Note: the PDK is modified. The flow below ran on ASAP7 with modified .lib files, in which the cells' delays, pin capacitances and power were randomly rescaled. The results are therefore not those of the original ASAP7. The other PDK files (.lef, .gds, wire RC) are unchanged.

## config.mk

```make
export PLATFORM = asap7
export DESIGN_NAME = fft4_ctrl
export DESIGN_NICKNAME = d
export VERILOG_FILES = /design/src/rtl/fft4_ctrl.sv
export SDC_FILE = /design/constraint.sdc
export NUM_CORES = 1
export LEC_CHECK = 0
export BUFFER_PORTS_ARGS = -buffer_cell BUFx2_ASAP7_75t_R
export CAP_MARGIN = 20
export CORE_AREA = 0.5 0.5 7.2 7.4
export CORNER = TC
export CTS_BUF_LIST = BUFx16f_ASAP7_75t_R
export CTS_CLUSTER_DIAMETER = 15
export DETAILED_ROUTE_END_ITERATION = 10
export DIE_AREA = 0 0 7.7 7.9
export PLACE_DENSITY = 0.78
export RECOVER_POWER = 25
export SYNTH_ARGS = -nofsm -noshare
export SYNTH_HDL_FRONTEND = slang
export SYNTH_SLANG_ARGS = --single-unit
export TC_NLDM_LIB_FILES = /design/modified/asap7sc7p5t_AO_RVT_TT_nldm_211120.lib /design/modified/asap7sc7p5t_INVBUF_RVT_TT_nldm_220122.lib /design/modified/asap7sc7p5t_OA_RVT_TT_nldm_211120.lib /design/modified/asap7sc7p5t_SIMPLE_RVT_TT_nldm_211120.lib /design/modified/asap7sc7p5t_SEQ_RVT_TT_nldm_220123.lib
```

## constraint.sdc

```tcl
# times in ps, capacitances in fF
create_clock -name clk -period 370 [get_ports clk]
set_clock_uncertainty 10 [all_clocks]
set_input_delay 74 -clock clk [delete_from_list [all_inputs] [get_ports clk]]
set_output_delay 74 -clock clk [all_outputs]
set_load 5 [all_outputs]
```

## src/rtl/fft4_ctrl.sv

```systemverilog
// Serial-to-parallel front end for a 4-point binary-input FFT.
// Collects four samples, runs fft4 and holds the result under valid/ready.

module fft4 (
   input  logic [3:0] inp,
   output logic [2:0] rout_0,
   output logic [2:0] rout_1,
   output logic [2:0] rout_2,
   output logic [2:0] rout_3,
   output logic [2:0] iout_0,
   output logic [2:0] iout_1,
   output logic [2:0] iout_2,
   output logic [2:0] iout_3
);

   logic [2:0] w_x0;
   logic [2:0] w_x1;
   logic [2:0] w_x2;
   logic [2:0] w_x3;

   assign w_x0 = {2'b00, inp[0]};
   assign w_x1 = {2'b00, inp[1]};
   assign w_x2 = {2'b00, inp[2]};
   assign w_x3 = {2'b00, inp[3]};

   // 3-bit two's complement; bin 0 of 4'b1111 wraps to 3'b100
   assign rout_0 = w_x0 + w_x1 + w_x2 + w_x3;
   assign iout_0 = 3'b000;
   assign rout_1 = w_x0 - w_x2;
   assign iout_1 = w_x3 - w_x1;
   assign rout_2 = w_x0 - w_x1 + w_x2 - w_x3;
   assign iout_2 = 3'b000;
   assign rout_3 = w_x0 - w_x2;
   assign iout_3 = w_x1 - w_x3;

endmodule

module fft4_ctrl #(
   parameter int unsigned CNT_W = 8
) (
   input  logic             clk,
   input  logic             rst,
   input  logic             s_valid,
   input  logic             s_bit,
   output logic             s_ready,
   input  logic             sync,
   output logic             m_valid,
   input  logic             m_ready,
   output logic [2:0]       rout_0,
   output logic [2:0]       rout_1,
   output logic [2:0]       rout_2,
   output logic [2:0]       rout_3,
   output logic [2:0]       iout_0,
   output logic [2:0]       iout_1,
   output logic [2:0]       iout_2,
   output logic [2:0]       iout_3,
   output logic [CNT_W-1:0] frame_cnt
);

   logic [3:0]       r_smp;
   logic [2:0]       r_scnt;
   logic             r_m_valid;
   logic [CNT_W-1:0] r_frame_cnt;
   logic [2:0]       r_rout_0;
   logic [2:0]       r_rout_1;
   logic [2:0]       r_rout_2;
   logic [2:0]       r_rout_3;
   logic [2:0]       r_iout_0;
   logic [2:0]       r_iout_1;
   logic [2:0]       r_iout_2;
   logic [2:0]       r_iout_3;

   logic       w_full;
   logic       w_acc;
   logic       w_xfer;
   logic [2:0] w_rout_0;
   logic [2:0] w_rout_1;
   logic [2:0] w_rout_2;
   logic [2:0] w_rout_3;
   logic [2:0] w_iout_0;
   logic [2:0] w_iout_1;
   logic [2:0] w_iout_2;
   logic [2:0] w_iout_3;

   fft4 u_fft4 (
      .inp    (r_smp),
      .rout_0 (w_rout_0),
      .rout_1 (w_rout_1),
      .rout_2 (w_rout_2),
      .rout_3 (w_rout_3),
      .iout_0 (w_iout_0),
      .iout_1 (w_iout_1),
      .iout_2 (w_iout_2),
      .iout_3 (w_iout_3)
   );

   assign w_full  = (r_scnt == 3'd4);
   assign s_ready = !w_full;
   assign w_acc   = s_valid && !w_full;
   // acceptance and transfer are mutually exclusive: one needs scnt<4, the other scnt==4
   assign w_xfer  = w_full && (!r_m_valid || m_ready);

   always_ff @(posedge clk) begin
      if (rst) begin
         r_smp       <= 4'b0000;
         r_scnt      <= 3'd0;
         r_m_valid   <= 1'b0;
         r_frame_cnt <= '0;
         r_rout_0    <= 3'b000;
         r_rout_1    <= 3'b000;
         r_rout_2    <= 3'b000;
         r_rout_3    <= 3'b000;
         r_iout_0    <= 3'b000;
         r_iout_1    <= 3'b000;
         r_iout_2    <= 3'b000;
         r_iout_3    <= 3'b000;
      end else begin
         if (w_xfer) begin
            r_rout_0    <= w_rout_0;
            r_rout_1    <= w_rout_1;
            r_rout_2    <= w_rout_2;
            r_rout_3    <= w_rout_3;
            r_iout_0    <= w_iout_0;
            r_iout_1    <= w_iout_1;
            r_iout_2    <= w_iout_2;
            r_iout_3    <= w_iout_3;
            r_m_valid   <= 1'b1;
            r_frame_cnt <= r_frame_cnt + CNT_W'(1);
         end else if (r_m_valid && m_ready) begin
            r_m_valid <= 1'b0;
         end

         if (sync) begin
            if (w_acc) begin
               r_smp[0] <= s_bit;
               r_scnt   <= 3'd1;
            end else begin
               r_scnt <= 3'd0;
            end
         end else if (w_acc) begin
            r_smp[r_scnt[1:0]] <= s_bit;
            r_scnt             <= r_scnt + 3'd1;
         end else if (w_xfer) begin
            r_scnt <= 3'd0;
         end
      end
   end

   assign m_valid   = r_m_valid;
   assign frame_cnt = r_frame_cnt;
   assign rout_0    = r_rout_0;
   assign rout_1    = r_rout_1;
   assign rout_2    = r_rout_2;
   assign rout_3    = r_rout_3;
   assign iout_0    = r_iout_0;
   assign iout_1    = r_iout_1;
   assign iout_2    = r_iout_2;
   assign iout_3    = r_iout_3;

endmodule

```

## asap7_excerpts/config.mk

```make
# From asap7/config.mk (excerpt)
# The design's config.mk overrides what is set with ?=.
export DONT_USE_CELLS          = *x1p*_ASAP7* *xp*_ASAP7*
export DONT_USE_CELLS          += SDF* ICG*
export IO_PLACER_H             ?= M4
export IO_PLACER_V             ?= M5
export PLACE_DENSITY ?= 0.60
export MIN_ROUTING_LAYER       ?= M2
export MIN_CLK_ROUTING_LAYER   ?= M4
export MAX_ROUTING_LAYER       ?= M7
```

## asap7_excerpts/tech.lef

```lef
# From asap7/lef/asap7_tech_1x_201209.lef (excerpt)
LAYER M2
  TYPE ROUTING ;
  DIRECTION HORIZONTAL ;
  WIDTH 0.018 ;
  PITCH 0.045 0.036 ;
END M2
LAYER M3
  TYPE ROUTING ;
  DIRECTION VERTICAL ;
  PITCH 0.036 ;
  WIDTH 0.018 ;
END M3
LAYER M4
  TYPE ROUTING ;
  DIRECTION HORIZONTAL ;
  PITCH 0.048 ;
  WIDTH 0.024 ;
END M4
LAYER M5
  TYPE ROUTING ;
  DIRECTION VERTICAL ;
  PITCH 0.048 ;
  WIDTH 0.024 ;
END M5
LAYER M6
  TYPE ROUTING ;
  DIRECTION HORIZONTAL ;
  PITCH 0.064 ;
  WIDTH 0.032 ;
END M6
LAYER M7
  TYPE ROUTING ;
  DIRECTION VERTICAL ;
  PITCH 0.064 ;
  WIDTH 0.032 ;
  TYPE ROUTING ;
  DIRECTION VERTICAL ;
END M7
# From asap7/lef/asap7sc7p5t_28_R_1x_220121a.lef (excerpt)
SITE asap7sc7p5t
  CLASS CORE ;
  SIZE 0.054 BY 0.270 ;
END asap7sc7p5t
```

## asap7_excerpts/setRC.tcl

```tcl
# From asap7/setRC.tcl (excerpt)
# Resistance in kohm and capacitance in fF, per um of wire. Final timing uses extracted values instead.
set_layer_rc -layer M2 -resistance 4.62311E-02 -capacitance 1.84542E-01
set_layer_rc -layer M3 -resistance 3.63251E-02 -capacitance 1.53955E-01
set_layer_rc -layer M4 -resistance 2.03083E-02 -capacitance 1.89434E-01
set_layer_rc -layer M5 -resistance 1.93005E-02 -capacitance 1.71593E-01
set_layer_rc -layer M6 -resistance 1.18619E-02 -capacitance 1.76146E-01
set_layer_rc -layer M7 -resistance 1.25311E-02 -capacitance 1.47030E-01
set_wire_rc -signal -resistance 3.23151E-02 -capacitance 1.73323E-01
set_wire_rc -clock -resistance 5.13971E-02 -capacitance 1.44549E-01
```

## asap7_excerpts/modified/cells.lib

```liberty
/* modified .lib: these are not the original PDK's values */
/* An excerpt, not the whole library; the values are the modified ones that the flow read. Cells:
   for some kinds of gate, the type with the most total area after synthesis of the first run. Some
   cells of the worst setup path after layout of the first run are included. Some of that path's
   arcs have their delay table, with only the index points near the path's slews and loads. The
   other tables are samples, cut to their first index points. All files have the units and
   conditions of the first. Other cells, attributes and tables are omitted. */
/* /design/modified/asap7sc7p5t_AO_RVT_TT_nldm_211120.lib (modified) */
library (asap7sc7p5t_AO_RVT_TT_nldm_211120) {
  delay_model : table_lookup;
  capacitive_load_unit (1,ff);
  leakage_power_unit : "1pW";
  time_unit : "1ps";
  voltage_unit : "1V";
  nom_voltage : 0.7;
  lu_table_template (delay_template_7x7_x1) {
    variable_1 : input_net_transition;
    variable_2 : total_output_net_capacitance;
  }
  cell (AOI21x1_ASAP7_75t_R) {
    area : 0.11664;
    leakage_power () {
      value : 194.247;
    }
    pin (Y) {
      direction : output;
      function : "(!A1 * !B) + (!A2 * !B)";
      max_capacitance : 23.04;
      timing () {
        related_pin : "A1";
        timing_sense : negative_unate;
        timing_type : combinational;
        cell_rise (delay_template_7x7_x1) {
          index_1 ("5, 10");
          index_2 ("0.36, 0.72, 1.44");
          values ( \
            "13.9808, 16.5954, 21.6192", \
            "16.1148, 18.7046, 23.7585" \
          );
        }
      }
    }
    pin (A1) {
      direction : input;
      capacitance : 1.61315;
    }
    pin (A2) {
      direction : input;
      capacitance : 1.39677;
    }
    pin (B) {
      direction : input;
      capacitance : 1.64484;
    }
  }
}
/* /design/modified/asap7sc7p5t_INVBUF_RVT_TT_nldm_220122.lib (modified) */
library (asap7sc7p5t_INVBUF_RVT_TT_nldm_211120) {
  lu_table_template (delay_template_7x7_x1) {
    variable_1 : input_net_transition;
    variable_2 : total_output_net_capacitance;
  }
  power_lut_template (power_template_7x7_x1) {
    variable_1 : input_transition_time;
    variable_2 : total_output_net_capacitance;
  }
  cell (BUFx2_ASAP7_75t_R) {
    area : 0.0729;
    leakage_power () {
      value : 182.811;
    }
    pin (Y) {
      direction : output;
      function : "A";
      max_capacitance : 92.16;
      internal_power () {
        related_pin : "A";
        rise_power (power_template_7x7_x1) {
          index_1 ("5, 10, 20");
          index_2 ("1.44, 2.88");
          values ( \
            "0.1512, 0.15843", \
            "0.148029, 0.154659", \
            "0.141428, 0.145661" \
          );
        }
      }
    }
    pin (A) {
      direction : input;
      capacitance : 0.657163;
    }
  }
  cell (BUFx3_ASAP7_75t_R) {
    area : 0.08748;
    pin (Y) {
      direction : output;
      function : "A";
      max_capacitance : 92.16;
      timing () {
        related_pin : "A";
        timing_sense : positive_unate;
        timing_type : combinational;
        cell_rise (delay_template_7x7_x1) {
          index_1 ("20, 40");
          index_2 ("2.88, 5.76");
          values ( \
            "27.5524, 32.6228", \
            "33.9635, 39.1187" \
          );
        }
      }
    }
    pin (A) {
      direction : input;
      capacitance : 0.774396;
    }
  }
  cell (INVx1_ASAP7_75t_R) {
    area : 0.04374;
    leakage_power () {
      value : 68.0412;
    }
    pin (Y) {
      direction : output;
      function : "!A";
      max_capacitance : 46.08;
      timing () {
        related_pin : "A";
        timing_sense : negative_unate;
        timing_type : combinational;
        cell_rise (delay_template_7x7_x1) {
          index_1 ("5, 10");
          index_2 ("0.72, 1.44");
          values ( \
            "6.69994, 9.54601", \
            "8.43838, 11.2674" \
          );
        }
      }
    }
    pin (A) {
      direction : input;
      capacitance : 0.675722;
    }
  }
}
/* /design/modified/asap7sc7p5t_OA_RVT_TT_nldm_211120.lib (modified) */
library (asap7sc7p5t_OA_RVT_TT_nldm_211120) {
  lu_table_template (delay_template_7x7_x1) {
    variable_1 : input_net_transition;
    variable_2 : total_output_net_capacitance;
  }
  power_lut_template (power_template_7x7_x1) {
    variable_1 : input_transition_time;
    variable_2 : total_output_net_capacitance;
  }
  cell (OA211x2_ASAP7_75t_R) {
    area : 0.11664;
    leakage_power () {
      value : 199.642;
    }
    pin (Y) {
      direction : output;
      function : "(A1 * B * C) + (A2 * B * C)";
      max_capacitance : 92.16;
      timing () {
        related_pin : "A1";
        timing_sense : positive_unate;
        timing_type : combinational;
        cell_rise (delay_template_7x7_x1) {
          index_1 ("5, 10, 20");
          index_2 ("1.44, 2.88, 5.76");
          values ( \
            "25.7887, 29.8929, 36.7451", \
            "27.17, 31.2792, 38.1234", \
            "30.204, 34.2985, 41.1224" \
          );
        }
      }
      internal_power () {
        related_pin : "C";
        when : "(!A1 * A2 * B)";
        rise_power (power_template_7x7_x1) {
          index_1 ("5, 10, 20");
          index_2 ("1.44, 2.88, 5.76");
          values ( \
            "0.12954, 0.133795, 0.139232", \
            "0.128183, 0.132534, 0.138344", \
            "0.127217, 0.131234, 0.136695" \
          );
        }
      }
    }
    pin (A1) {
      direction : input;
      capacitance : 0.58571;
    }
    pin (A2) {
      direction : input;
      capacitance : 0.62029;
    }
    pin (B) {
      direction : input;
      capacitance : 0.472574;
    }
    pin (C) {
      direction : input;
      capacitance : 0.485345;
    }
  }
}
/* /design/modified/asap7sc7p5t_SIMPLE_RVT_TT_nldm_211120.lib (modified) */
library (asap7sc7p5t_SIMPLE_RVT_TT_nldm_211120) {
  lu_table_template (delay_template_7x7_x1) {
    variable_1 : input_net_transition;
    variable_2 : total_output_net_capacitance;
  }
  cell (AND2x2_ASAP7_75t_R) {
    area : 0.08748;
    leakage_power () {
      value : 127.318;
    }
    pin (Y) {
      direction : output;
      function : "(A * B)";
      max_capacitance : 92.16;
      timing () {
        related_pin : "A";
        timing_sense : positive_unate;
        timing_type : combinational;
        cell_rise (delay_template_7x7_x1) {
          index_1 ("5, 10");
          index_2 ("1.44, 2.88, 5.76");
          values ( \
            "19.2292, 22.775, 28.9356", \
            "20.4278, 23.963, 30.1472" \
          );
        }
      }
    }
    pin (A) {
      direction : input;
      capacitance : 0.507492;
    }
    pin (B) {
      direction : input;
      capacitance : 0.552638;
    }
  }
  cell (FAx1_ASAP7_75t_R) {
    area : 0.20412;
    leakage_power () {
      value : 246.139;
    }
    pin (CON) {
      direction : output;
      function : "(!A * !B) + (!A * !CI) + (!B * !CI)";
      max_capacitance : 46.08;
      timing () {
        related_pin : "A";
        timing_sense : negative_unate;
        timing_type : combinational;
        cell_rise (delay_template_7x7_x1) {
          index_1 ("5, 10, 20");
          index_2 ("0.72, 1.44, 2.88");
          values ( \
            "23.7037, 30.6571, 44.4879", \
            "25.6782, 32.698, 46.5118", \
            "29.2112, 36.2222, 50.091" \
          );
        }
      }
    }
    pin (SN) {
      direction : output;
      function : "(A * B * !CI) + (A * !B * CI) + (!A * B * CI) + (!A * !B * !CI)";
      max_capacitance : 46.08;
    }
    pin (A) {
      direction : input;
      capacitance : 2.17408;
    }
    pin (B) {
      direction : input;
      capacitance : 2.37608;
    }
    pin (CI) {
      direction : input;
      capacitance : 1.77841;
    }
  }
  cell (NAND2x1_ASAP7_75t_R) {
    area : 0.08748;
    leakage_power () {
      value : 70.2513;
    }
    pin (Y) {
      direction : output;
      function : "(!A) + (!B)";
      max_capacitance : 46.08;
    }
    pin (A) {
      direction : input;
      capacitance : 1.109;
    }
    pin (B) {
      direction : input;
      capacitance : 1.10917;
    }
  }
  cell (NAND2x2_ASAP7_75t_R) {
    area : 0.1458;
    pin (Y) {
      direction : output;
      function : "(!A) + (!B)";
      max_capacitance : 92.16;
      timing () {
        related_pin : "A";
        timing_sense : negative_unate;
        timing_type : combinational;
        cell_rise (delay_template_7x7_x1) {
          index_1 ("40, 80, 160");
          index_2 ("1.44, 2.88, 5.76");
          values ( \
            "30.938, 36.9138, 46.8457", \
            "42.1984, 50.6347, 64.0156", \
            "58.7246, 69.9768, 88.1754" \
          );
        }
      }
    }
    pin (A) {
      direction : input;
      capacitance : 2.1527;
    }
    pin (B) {
      direction : input;
      capacitance : 2.28426;
    }
  }
  cell (NOR2x1_ASAP7_75t_R) {
    area : 0.08748;
    leakage_power () {
      value : 69.7534;
    }
    pin (Y) {
      direction : output;
      function : "(!A * !B)";
      max_capacitance : 46.08;
      timing () {
        related_pin : "A";
        timing_sense : negative_unate;
        timing_type : combinational;
        cell_rise (delay_template_7x7_x1) {
          index_1 ("5, 10, 20");
          index_2 ("0.72, 1.44");
          values ( \
            "13.2945, 17.3134", \
            "15.4483, 19.4989", \
            "18.8679, 23.3752" \
          );
        }
      }
    }
    pin (A) {
      direction : input;
      capacitance : 1.26171;
    }
    pin (B) {
      direction : input;
      capacitance : 1.28165;
    }
  }
  cell (OR2x2_ASAP7_75t_R) {
    area : 0.08748;
    pin (Y) {
      direction : output;
      function : "(A) + (B)";
      max_capacitance : 92.16;
      timing () {
        related_pin : "B";
        timing_sense : positive_unate;
        timing_type : combinational;
        cell_rise (delay_template_7x7_x1) {
          index_1 ("40, 80");
          index_2 ("1.44, 2.88, 5.76");
          values ( \
            "37.6291, 42.1666, 50.2508", \
            "47.7007, 52.4118, 60.5748" \
          );
        }
      }
    }
    pin (A) {
      direction : input;
      capacitance : 0.532053;
    }
    pin (B) {
      direction : input;
      capacitance : 0.546802;
    }
  }
  cell (OR4x1_ASAP7_75t_R) {
    area : 0.10206;
    leakage_power () {
      value : 111.034;
    }
    pin (Y) {
      direction : output;
      function : "(A) + (B) + (C) + (D)";
      max_capacitance : 46.08;
    }
    pin (A) {
      direction : input;
      capacitance : 0.625984;
    }
    pin (B) {
      direction : input;
      capacitance : 0.579448;
    }
    pin (C) {
      direction : input;
      capacitance : 0.575166;
    }
    pin (D) {
      direction : input;
      capacitance : 0.595594;
    }
  }
  cell (TIELOx1_ASAP7_75t_R) {
    area : 0.04374;
    leakage_power () {
      value : 2.08604;
    }
    pin (L) {
      direction : output;
      function : "0";
    }
  }
  cell (XNOR2x2_ASAP7_75t_R) {
    area : 0.16038;
    leakage_power () {
      value : 354.805;
    }
    pin (Y) {
      direction : output;
      function : "(A * B) + (!A * !B)";
      max_capacitance : 92.16;
      timing () {
        related_pin : "A";
        timing_sense : positive_unate;
        timing_type : combinational;
        when : "B";
        cell_rise (delay_template_7x7_x1) {
          index_1 ("5, 10");
          index_2 ("1.44, 2.88, 5.76");
          values ( \
            "20.78, 24.287, 30.3094", \
            "21.8756, 25.3821, 31.4058" \
          );
        }
      }
    }
    pin (A) {
      direction : input;
      capacitance : 1.06019;
    }
    pin (B) {
      direction : input;
      capacitance : 1.02498;
    }
  }
}
/* /design/modified/asap7sc7p5t_SEQ_RVT_TT_nldm_220123.lib (modified) */
library (asap7sc7p5t_SEQ_RVT_TT_nldm_220123) {
  lu_table_template (delay_template_7x7) {
    variable_1 : input_net_transition;
    variable_2 : total_output_net_capacitance;
  }
  power_lut_template (passive_power_template_7x1) {
    variable_1 : input_transition_time;
  }
  cell (DFFHQNx1_ASAP7_75t_R) {
    area : 0.2916;
    leakage_power () {
      value : 229.737;
    }
    pin (QN) {
      direction : output;
      function : "IQN";
      max_capacitance : 46.08;
      timing () {
        related_pin : "CLK";
        timing_sense : non_unate;
        timing_type : rising_edge;
        cell_fall (delay_template_7x7) {
          index_1 ("5, 10, 20, 40");
          index_2 ("2.88, 5.76, 11.52");
          values ( \
            "91.954, 111.339, 143.524", \
            "94.6656, 114.051, 146.229", \
            "99.7687, 119.159, 151.348", \
            "108.548, 127.942, 160.154" \
          );
        }
      }
    }
    pin (CLK) {
      direction : input;
      capacitance : 0.588673;
      internal_power () {
        when : "(!D * !QN)";
        fall_power (passive_power_template_7x1) {
          index_1 ("5, 10, 20");
          values ( \
            "0.401686, 0.399284, 0.395154" \
          );
        }
      }
    }
    pin (D) {
      direction : input;
      capacitance : 0.692939;
    }
    ff (IQN,IQNN) {
      clocked_on : "CLK";
      next_state : "!D";
    }
  }
}
```

# results with the modified .lib
# Word level (Yosys, flattened, before mapping)
# Cells that the tools add are included.
# totals
regBits	31
romBits	0
ram_bits	0
n_memories	0
latchBits	0
input_bits	6
wordCells	47
out_inout_bits	34
# op_classes
add_sub_neg	11
n_mul	0
shift	0
div	0
n_eq_ne	1
reduce_logical	10
n_mux	12
bitwise	1
order_cmp	2
# op_table
op	n
3-bit 2-to-1 mux	3
8-bit by 1-bit adder with 8-bit output (second input constant)	1
1-bit by 1-bit subtractor with 2-bit output	4
1-bit 2-to-1 mux	7
3-bit by 1-bit adder with 3-bit output	2
4-bit bitwise mux	1
1-bit logical AND	4
2-bit by 1-bit adder with 3-bit output	1
3-bit by 1-bit adder with 3-bit output (second input constant)	1
3-bit == test (second input constant)	1
2-bit by 3-bit < comparator with 1-bit output (second input constant)	1
3-bit nonzero test	1
3-bit by 1-bit subtractor with 3-bit output	1
1-bit by 1-bit adder with 2-bit output	1
1-bit demux with 2-bit select	1
2-bit by 1-bit greater-or-equal comparator with 1-bit output (second input constant)	1
1-bit logical NOT	2
2-bit AND reduction	1
2-bit nonzero test	1
1-bit logical OR	1
1-bit NOT	1

# Depth between registers and ports, before layout
# Gate-level depths: netlist of the first run.
# depth
ltp_word	7
depth_mapped	6
mapped_depth_nobuf	4

# Modules after synthesis
# A second synthesis of the first run with hierarchy kept.
# unflattened
cells_unflattened	236
hier_area_um2	29.073
# modules_own_cells
mod	area_each_um2	seq_area_each_um2	instances	cells_each
fft4_ctrl	25.748	11.664	1	201
fft4	3.324	0.000	1	35

# Worst setup path before layout of the first run
# No wires, ideal clock.
# synth_timing
path_type	register to register
startpoint	register r_smp[0]
endpoint	register r_rout_2[2], in the netlist rout_2[2]
setup_slack_ps	3.4
synth_period_minus_slack_ps	366.6
t_required_ps	335.8
path_stages_with_launch	5
arrival_time_ps	332.4
n_path_buf	0
setup_ps	24.2
cell_sequence	DFFHQNx1 FAx1 AND2x2 OR3x1 AOI21x1
# synth_via
elab_chain_cells	3
# synth_lines
element	line_no	source
from (decl)	60	logic [3:0] r_smp;
from (signal assigned)	135	r_smp[0] <= s_bit;
from (signal, indexed assignment)	141	r_smp[r_scnt[1:0]] <= s_bit;
1-bit by 1-bit subtractor with 2-bit output	31	assign rout_2 = w_x0 - w_x1 + w_x2 - w_x3;
3-bit by 1-bit adder with 3-bit output	31	
3-bit by 1-bit subtractor with 3-bit output	31	
to (signal assigned)	121	r_rout_2 <= w_rout_2;
to (decl)	66	logic [2:0] r_rout_2;
# Every way passes these cells.
# A chain may end at the register's enable or synchronous reset.

# Worst setup path after layout of the first run
# layout_timing
startpoint	register r_scnt[1]
endpoint	output s_ready
# layout_via
elab_chain_cells	2
# layout_lines
element	line_no	source
from (decl)	61	logic [2:0] r_scnt;
from (signal assigned)	142	r_scnt <= r_scnt + 3'd1;
3-bit == test	97	assign w_full = (r_scnt == 3'd4);
1-bit logical NOT	98	assign s_ready = !w_full;
to (decl)	45	output logic s_ready,
# Every way passes these cells.

# The excerpt's cells in the synthesized netlist of the first run
# synth_cell_usage
cell_type	n	total_area_um2
DFFHQNx1	26	7.582
OA211x2	15	1.750
BUFx2	20	1.458
INVx1	30	1.312
NAND2x1	10	0.875
XNOR2x2	5	0.802
AOI21x1	6	0.700
OR4x1	6	0.612
FAx1	2	0.408
AND2x2	4	0.350
OR2x2	4	0.350
NOR2x1	3	0.262
NAND2x2	1	0.146
TIELOx1	1	0.044
types not in the excerpt (12)	34	3.820
all cells	167	20.470

# Slew, load and delay along the final worst setup path of the first run
# Extracted parasitics: loads include the wires, and delays are computed at the effective capacitance, not at the whole load.
# layout_launch
path_type	register to output
launch_clk_at_ps	46.9
# layout_path_arcs
cell_type	arc	edge_in_out	wire_delay_in_ps	in_slew_ps	output_load_fF	cell_delay_ps
DFFHQNx1	CLK->QN	rise->fall	0.0	15.7	3.09	98.8
NAND2x2	A->Y	fall->rise	0.4	57.4	3.92	46.9
OR2x2	B->Y	rise->rise	0.2	50.3	2.73	44.2
BUFx3	A->Y	rise->rise	0.2	23.0	5.10	32.3
# layout_capture
arrival_time_ps	270.3
t_required_ps	286.0
setup_slack_ps	15.7

# results with the modified .lib
==> results.py, run 1 <==
metrics = {
    "outcome": {
        "status": "completed",
    },
    "yosys": {
        "synthSimpleGateAreaFrac": 0.177,
        "synthXorXnorAreaFrac": 0.0548,
        "ys_warn_count": 1,
        "netlist_area_um2": 20.5,
        "avgSynthCellArea_um2": 0.123,
        "ys_types": 26,
        "synth_fa_ha_area_frac": 0.0199,
        "synth_compound_area_frac": 0.212,
        "synth_comb_area_leader": "compound AO/OA/AOI/OAI gates",
        "synth_cells": 167,
        "yosysSeqAreaShare": 0.370,
        "synth-seq-cells": 26,
    },
    "power_and_ir_drop": {
        "peakVddDrop_mv": 2.34,
        "p_total_uw": 161,
        "p_leak_nw": 30.0,
        "p_per_area_nw_per_um2": 6640,
    },
    "cells_and_area": {
        "layout-area-overhead-vs-synth_pct": 18.6,
        "drive_gt1_frac": 0.415,
        "ff_latch_area_um2": 7.58,
        "final_cell_mix": "BUFx2, INVx1, DFFHQNx1, OA211x2, NAND2x1",
        "finalNonFillerCells": 243,
        "fillCellCount": 252,
        "fin_nets": 202,
        "multi_input_area_um2": 9.49,
        "final_common_cell": "BUFx2",
        "antenna_cells": 0,
        "fin_area_um2": 24.3,
        "finish.utilization": 0.541,
    },
    "routing": {
        "routedWlPerCell_um": 1.19,
        "dr_wl_m4_um": 23,
        "first_pass_iters": 4,
        "viasPerCell": 5.50,
        "finalWirelength_um": 289,
        "route.detailed.drc": 0,
        "drt-initial-drc-count": 17,
        "drtAntennaViolNets": 0,
        "vias": 1337,
        "wl_m2_um": 118,
        "route.m3.wl_um": 135,
    },
    "critical_path": {
        "endpoint_kind": "output pin",
        "path_buf_inv": 1,
        "critPathKind": "register to output pin",
        "path_max_fanout": 6,
        "cpMaxStageDelayCell": "DFFHQNx1",
        "crit_path_start_kind": "register",
        "path_delay_family": "flip-flops",
        "cp.required_ps": 286,
        "worstPathArrival_ps": 270,
        "worstPathCellList": "NAND2x2 > OR2x2 > BUFx3",
        "slowest_delay_ps": 99,
    },
    "clocking": {
        "cts.clk_slew.worst_paths_ps": 16,
        "cts_tree": "built",
        "cts_buffers": 3,
        "hold_buffers": 0,
        "cts-htree-levels": 1,
        "clock_latency_ps": 48,
        "cts.path.max_buffers": 2,
        "cts.sinks": 26,
        "cts-root-buf": "BUFx16f",
    },
    "global_routing": {
        "grt_pass1_vias": 1225,
        "overflow": 0,
        "grt_usage": 0.0627,
        "grt_pass1_wl_um": 481,
        "grt_max_degree": 21,
    },
    "timing": {
        "fin_crit_ps": 354,
        "rsz0062_at_grt": "no",
        "holdWs_ps": 51.8,
        "hold_viol": 0,
        "slew_viol_final": 0,
        "clock.fmax_mhz": 2820,
        "slew_headroom": 0.626,
        "finalCritPeriodShare": 0.958,
        "tns_ps": 0,
        "tightest_slew_ps": 120,
        "setup_viol": 0,
        "final_critical_path_setup_slack_ps": 15.7,
    },
    "floorplan": {
        "dieArea_um2": 60.8,
        "die_w_um": 7.70,
        "die_y_um": 7.90,
        "fp.coreArea_um2": 44.8,
        "ios": 40,
        "rows": 25,
        "floorplan.initialDensity": 0.457,
    },
    "min_path": {
        "hold_path_class": "input port to register",
    },
    "flow_run": {
        "cap_violations": 0,
    },
    "placement": {
        "dp_slack_ps": 19.8,
        "dpl.hpwl_um": 226,
        "gp_congestion": 0.478,
        "dp_cells": 240,
        "post_dp_cell_area_um2": 23.3,
        "io_buffer_count": 33,
    },
}
-- sequential cells by signal, summed over array words and instances (netlist names) --
signal,count
frame_cnt,8
iout_1,2
iout_3,1
m_valid,1
r_scnt,3
r_smp,4
rout_0,3
rout_2,2
rout_3,2
-- worst reg2reg max path, stage by stage, from the launching register on --
cell      delay [ps]
DFFHQNx1         101
FAx1              97
AND2x2            44
OR3x1             46
AOI21x1           27
-- area by class of cell --
cell class / instances / share of cell area
inverter: 30 / 0.0541
sequential: 26 / 0.312
timing repair buffer: 41 / 0.129
clock inverter: 1 / 0.00360
clock buffer: 3 / 0.0396
tap: 50 / 0.0601
tie: 6 / 0.0108
multi-input combinational: 86 / 0.391
-- report_power, final --
part / total (mW) / switching, mW / internal [mW]
clock: 0.0870 / 0.0371 / 0.0499
sequential: 0.0600 / 0.000915 / 0.0591
combinational: 0.0143 / 0.0102 / 0.00404
total: 0.161 / 0.0482 / 0.113
-- cells in the mapped netlist --
cell,n,share of area
NOR2x1,3,0.013
OAI21x1,6,0.034
AND3x1,3,0.013
OR4x1,6,0.030
AO221x1,1,0.0071
OR3x1,5,0.021
INVx1,30,0.064
OA21x2,2,0.010
AND2x2,4,0.017
NAND2x2,1,0.0071
XNOR2x2,5,0.039
AOI21x1,6,0.034
AO21x1,7,0.030
DFFHQNx1,26,0.37
AO31x2,1,0.011
NAND2x1,10,0.043
BUFx2,20,0.071
XOR2x2,2,0.016
BUFx6f,4,0.028
OR2x2,4,0.017
OA211x2,15,0.085
TIELOx1,1,0.0021
FAx1,2,0.020
AND4x1,1,0.0050
OR3x2,1,0.0050
OR5x1,1,0.0057
-- worst paths after layout --
check	start	to	slack (ps)	cells past startpoint
worst max-delay path	r_scnt[1]	s_ready	16	3
worst min register to register	frame_cnt[7]	frame_cnt[7]	91	3
worst min-delay path	s_bit	r_smp[2]	52	2
worst max register to register	r_smp[1]	rout_2[2]	17	4
-- cell families after synthesis --
group / count (synthesis)
XOR/XNOR: 7
AND/OR/NAND/NOR: 39
adder cells (fa/ha/maj): 2
flip-flops: 26
buffers and inverters: 54
AO/OA/AOI/OAI: 38
other: 1
-- metal layers --
metal	track usage	vias up	share of wire
M3	0.120	66	0.47
M7	0	-	0
M5	0.0272	0	0.042
M1	-	568	-
M6	0	0	0
M4	0.0132	23	0.080
M2	0.144	680	0.41
-- timing repair --
| action | 4_1_cts | 5_1_grt |
|---|---|---|
| setup buffers | 0 | 0 |
| setup endpoints to repair | 0 | 1 |
| resized for setup | 0 | 1 |
Power figures use the tool's default switching activity.
==> inputs of run 2 (changes only) <==
- CAP_MARGIN: 20 -> unset
- REMOVE_ABC_BUFFERS: unset -> 1
# results with the modified .lib
==> run 2 against run 1 <==
Net effect:
- first-iteration DRC count is 47% higher
- design area shrank 0.12%
- clock power down 5.6%
- core utilization decreased by 0.065 points
- total power is 2.9% lower
- worst setup slack worse by 5.0 ps
- fmax fell by 1.4%
==> results.py, run 2 (synthesis results as in run 1) <==
metrics = {
    "clocking": {
        "cts_setup_buffers": 0,
        "cts-root-buf": "BUFx16f",
        "hold_buffers": 0,
        "cts.clk_slew.worst_paths_ps": 15,
        "cts_resized": 0,
        "cts_buffers": 3,
        "cts.sinks": 26,
        "cts_tree": "built",
        "cts.path.max_buffers": 2,
        "clock_latency_ps": 47,
        "cts-htree-levels": 1,
    },
    "timing": {
        "holdWs_ps": 52.0,
        "clock.fmax_mhz": 2780,
        "rsz0062_at_grt": "no",
        "finalCritPeriodShare": 0.971,
        "tightest_slew_ps": 122,
        "slew_headroom": 0.620,
        "setup_viol": 0,
        "fin_crit_ps": 359,
        "final_critical_path_setup_slack_ps": 10.7,
        "slew_viol_final": 0,
        "tns_ps": 0,
        "hold_viol": 0,
    },
    "critical_path": {
        "critPathKind": "register to output pin",
        "cp.required_ps": 286,
        "r2r-end": "rout_2[2]",
        "r2r_setup_slack_ps": 16,
        "r2r-start": "r_smp[1]",
        "crit_path_start_kind": "register",
        "worstPathArrival_ps": 275,
        "endpoint_kind": "output pin",
        "path_max_fanout": 6,
        "r2r_cells": 4,
    },
    "cells_and_area": {
        "antenna_cells": 0,
        "final_cell_mix": "BUFx2, INVx1, DFFHQNx1, OA211x2, NAND2x1",
        "layout-area-overhead-vs-synth_pct": 18.4,
        "fin_nets": 203,
        "drive_gt1_frac": 0.415,
        "finish.utilization": 0.541,
        "finalNonFillerCells": 243,
        "final_common_cell": "BUFx2",
        "largest_reg_flops": 8,
    },
    "placement": {
        "dpl.hpwl_um": 232,
        "dp_cells": 240,
        "io_buffer_count": 33,
        "gp_congestion": 0.499,
        "dp_slack_ps": 14.6,
    },
    "global_routing": {
        "grtUsagem4": 0.0139,
        "use_m3": 0.128,
        "busiest_layer": "M2",
        "gr-usage-m2": 0.138,
        "grt_usage": 0.0635,
        "grt_max_degree": 21,
        "grt_pass1_wl_um": 486,
        "grt_pass1_vias": 1234,
        "overflow": 0,
    },
    "routing": {
        "viasPerCell": 5.57,
        "first_pass_iters": 2,
        "drt-initial-drc-count": 25,
        "route.detailed.drc": 0,
        "vias": 1354,
        "finalWirelength_um": 296,
        "drtAntennaViolNets": 0,
        "routedWlPerCell_um": 1.22,
    },
    "min_path": {
        "min-delay-start": "s_bit",
        "hold_path_class": "input port to register",
        "worstHoldPathCells": 2,
        "holdPathEnd": "r_smp[1]",
    },
    "power_and_ir_drop": {
        "p_per_area_nw_per_um2": 6460,
        "p_leak_nw": 29.9,
        "clkPwrFrac": 0.524,
        "switching_share": 0.283,
        "seq_power_share": 0.384,
        "internal_power_uw": 112,
        "peakVddDrop_mv": 2.09,
        "power_frac_comb": 0.091,
        "switching_power_uw": 44.3,
    },
    "floorplan": {
        "floorplan.initialDensity": 0.457,
        "fp.coreArea_um2": 44.8,
        "die_y_um": 7.90,
        "dieArea_um2": 60.8,
        "ios": 40,
        "rows": 25,
        "die_w_um": 7.70,
    },
    "flow_run": {
        "cap_violations": 0,
    },
    "outcome": {
        "status": "completed",
    },
}
## run 2: changes by cell type in the layout (fill, tap and decap cells not counted)
cell / previous run / this run
INVx4: 1 / 0
BUFx3: 9 / 8
BUFx2: 32 / 34
## run 2: how the worst max path moves through the flow
stage / cells past startpoint / end / slack [ps] / from
after floorplan: 4 / frame_cnt[7] / -55 / r_scnt[0]
after global placement: 5 / frame_cnt[2] / 19 / r_scnt[1]
after detailed placement: 5 / frame_cnt[2] / 15 / r_scnt[1]
after CTS: 3 / s_ready / 10 / r_scnt[0]
after global routing: 3 / s_ready / 3 / r_scnt[0]
final: 3 / s_ready / 11 / r_scnt[0]
## run 2: critical path, stage by stage (launching register included)
cell and delay, ps:
DFFHQNx1 98, NAND2x2 48, OR2x2 44, BUFx2 37
## run 2: final cells by class
type,instances,area [um^2]
fillers,244,20.6
multi-input cells,86,9.49
flip-flops and latches,26,7.58
repair buffers,42,3.18
well taps,50,1.46
inverters,30,1.31
clock buffers,3,0.962
tie cells,6,0.262
## run 2: per-layer routing
layer / routed length [um] / share of wire
M3: 143 / 0.48
M7: 0 / 0
M5: 15 / 0.051
M6: 0 / 0
M4: 19 / 0.064
M2: 117 / 0.40
## run 2: power by group through the flow
stage / registers [mW] / clock network [mW] / logic (mW)
after floorplan: 0.0631 / 0 / 0.00872
after global placement: 0.0619 / 0 / 0.0143
after detailed placement: 0.0619 / 0 / 0.0143
after CTS: 0.0602 / 0.0825 / 0.0144
after global routing: 0.0601 / 0.0848 / 0.0150
final: 0.0601 / 0.0821 / 0.0143
## run 2: per-stage QoR
stage                     power (mW)  cell area (um^2)
after global placement        0.0762              23.3
after global routing           0.160              24.2
after detailed placement      0.0763              23.3
after CTS                      0.157              24.3
final                          0.157              24.2
after floorplan               0.0718              18.6
==> inputs of run 3 (changes only) <==
- CELL_PAD_IN_SITES_DETAIL_PLACEMENT: unset -> 1
- CELL_PAD_IN_SITES_GLOBAL_PLACEMENT: unset -> 1
- CORE_AREA: 0.5 0.5 7.2 7.4 -> 0.5 0.5 8.1 8.3
- DIE_AREA: 0 0 7.7 7.9 -> 0 0 8.6 8.8
- PLACE_DENSITY: 0.78 -> 0.79
# results with the modified .lib
==> run 3 against run 2 <==
Net effect:
- clock power increased by 3.7%
- fmax grew 0.45%
- routed wire length is 14% higher
- worst hold slack better by 0.71 ps
- count of clock-buffer cells in the layout is the same
- final cell count rose by 3.7%
- die area increased by 24%
- critical path type is now register to register
- largest power group unchanged
==> results.py, run 3 (synthesis results as in run 1) <==
metrics = {
    "min_path": {
        "holdPathEnd": "r_smp[2]",
        "worstHoldPathCells": 2,
        "min-delay-start": "s_bit",
        "hold_path_class": "input port to register",
    },
    "timing": {
        "rsz0062_at_grt": "no",
        "tightest_slew_ps": 124,
        "setup_viol": 0,
        "tns_ps": 0,
        "finalCritPeriodShare": 0.967,
        "slew_viol_final": 0,
        "clock.fmax_mhz": 2800,
        "fin_crit_ps": 358,
        "holdWs_ps": 52.7,
        "slew_headroom": 0.613,
        "final_critical_path_setup_slack_ps": 12.3,
        "hold_viol": 0,
    },
    "clocking": {
        "cts_tree": "built",
        "cts.path.max_buffers": 2,
        "cts.sinks": 26,
        "cts.clk_slew.worst_paths_ps": 15,
        "cts-htree-levels": 1,
        "clock_latency_ps": 47,
        "cts-root-buf": "BUFx16f",
        "cts_buffers": 3,
    },
    "power_and_ir_drop": {
        "peakVddDrop_mv": 2.29,
        "internal_power_uw": 113,
        "switching_share": 0.294,
        "p_leak_nw": 30.6,
        "power_frac_comb": 0.094,
        "clkPwrFrac": 0.531,
        "p_per_area_nw_per_um2": 6480,
        "seq_power_share": 0.375,
        "switching_power_uw": 47.2,
    },
    "global_routing": {
        "grt_pass1_vias": 1333,
        "grt_pass1_wl_um": 571,
        "overflow": 0,
        "grt_usage": 0.0582,
        "grt_max_degree": 21,
    },
    "routing": {
        "drtAntennaViolNets": 0,
        "first_pass_iters": 2,
        "finalWirelength_um": 337,
        "viasPerCell": 5.49,
        "route.detailed.drc": 0,
        "routedWlPerCell_um": 1.34,
        "drt-initial-drc-count": 21,
        "vias": 1383,
    },
    "critical_path": {
        "r2r-end": "rout_0[0]",
        "r2r_cells": 5,
        "slowest_delay_ps": 100,
        "r2r-start": "r_smp[1]",
        "critPathKind": "register to register",
        "cpMaxStageDelayCell": "DFFHQNx1",
        "cp.required_ps": 379,
        "worstPathArrival_ps": 367,
        "worstPathCellList": "FAx1 > BUFx3 > AND2x4 > OR3x1 > AOI21x1",
        "path_max_fanout": 5,
        "endpoint_kind": "register",
        "crit_path_start_kind": "register",
        "r2r_setup_slack_ps": 12,
    },
    "floorplan": {
        "ios": 40,
        "die_y_um": 8.80,
        "dieArea_um2": 75.7,
        "rows": 28,
        "fp.coreArea_um2": 57.2,
        "floorplan.initialDensity": 0.358,
        "die_w_um": 8.60,
    },
    "cells_and_area": {
        "antenna_cells": 0,
        "final_common_cell": "BUFx2",
        "ff_latch_area_um2": 7.58,
        "fin_nets": 205,
        "final_cell_mix": "BUFx2, INVx1, DFFHQNx1, OA211x2",
        "fin_area_um2": 24.7,
        "largest_reg_flops": 8,
        "finish.utilization": 0.432,
        "multi_input_area_um2": 9.55,
        "layout-area-overhead-vs-synth_pct": 20.7,
        "drive_gt1_frac": 0.423,
        "fillCellCount": 375,
    },
    "placement": {
        "io_buffer_count": 33,
        "dpl.hpwl_um": 258,
        "gp_congestion": 0.499,
        "dp_slack_ps": 13.7,
        "post_dp_cell_area_um2": 23.6,
    },
    "flow_run": {
        "cap_violations": 0,
    },
    "outcome": {
        "status": "completed",
    },
}
[run 3: changes by cell type in the layout (fill, tap and decap cells not counted)]
cell / before / now
AND2x2: 4 / 3
AND2x4: 0 / 1
BUFx3: 8 / 10
INVx2: 0 / 1
[run 3: area by class of cell]
type | instances | share of cell area
clock inverter | 1 | 0.00236
inverter | 30 | 0.0531
tap | 56 | 0.0661
clock buffer | 3 | 0.0389
sequential | 26 | 0.307
multi-input combinational | 86 | 0.386
timing repair buffer | 44 | 0.136
tie | 6 | 0.0106
[run 3: worst max-delay path: cells and delay by family (launching register included)]
| family | cells | cell delay, ps |
|---|---|---|
| and+or+nand+nor | 2 | 67 |
| AOI/OAI and AO/OA | 1 | 27 |
| adders and majority gates | 1 | 87 |
| buffers and inverters | 1 | 37 |
| DFF | 1 | 100 |
[run 3: through the flow]
stage,power [mW],std cells
finish,0.160,252
global route,0.164,252
CTS,0.161,252
detailed placement,0.0764,247
global placement,0.0763,247
floorplan,0.0718,148
[run 3: worst max path at each step]
stage / startpoint / endpoint
after global routing: r_smp[1] / rout_0[0]
after global placement: r_scnt[1] / frame_cnt[2]
after floorplan: r_scnt[0] / frame_cnt[7]
after detailed placement: r_scnt[1] / frame_cnt[2]
after CTS: r_smp[0] / rout_0[0]
final: r_smp[1] / rout_0[0]
[run 3: repair_timing]
action	4_1_cts	5_1_grt
hold buffers	0	0
gates resized for setup	0	1
endpoints found under the hold margin	0	0
pin swaps	1	2
setup buffers	1	0
setup endpoints to repair	1	1
gates cloned	0	0
[run 3: power groups by stage]
stage	Sequential [mW]	Combinational, mW	Clock, mW
2_1_floorplan	0.0631	0.00872	0
3_3_place_gp	0.0619	0.0144	0
3_5_place_dp	0.0619	0.0145	0
4_1_cts	0.0601	0.0151	0.0858
5_1_grt	0.0600	0.0158	0.0885
6_report	0.0601	0.0151	0.0851
[run 3: routing by layer]
metal	vias to the layer above	wire, um	GRT usage
M7	-	0	0
M6	0	0	0
M5	0	12	0.0213
M4	19	24	0.0204
M3	65	149	0.107
M2	725	151	0.135
M1	574	-	-
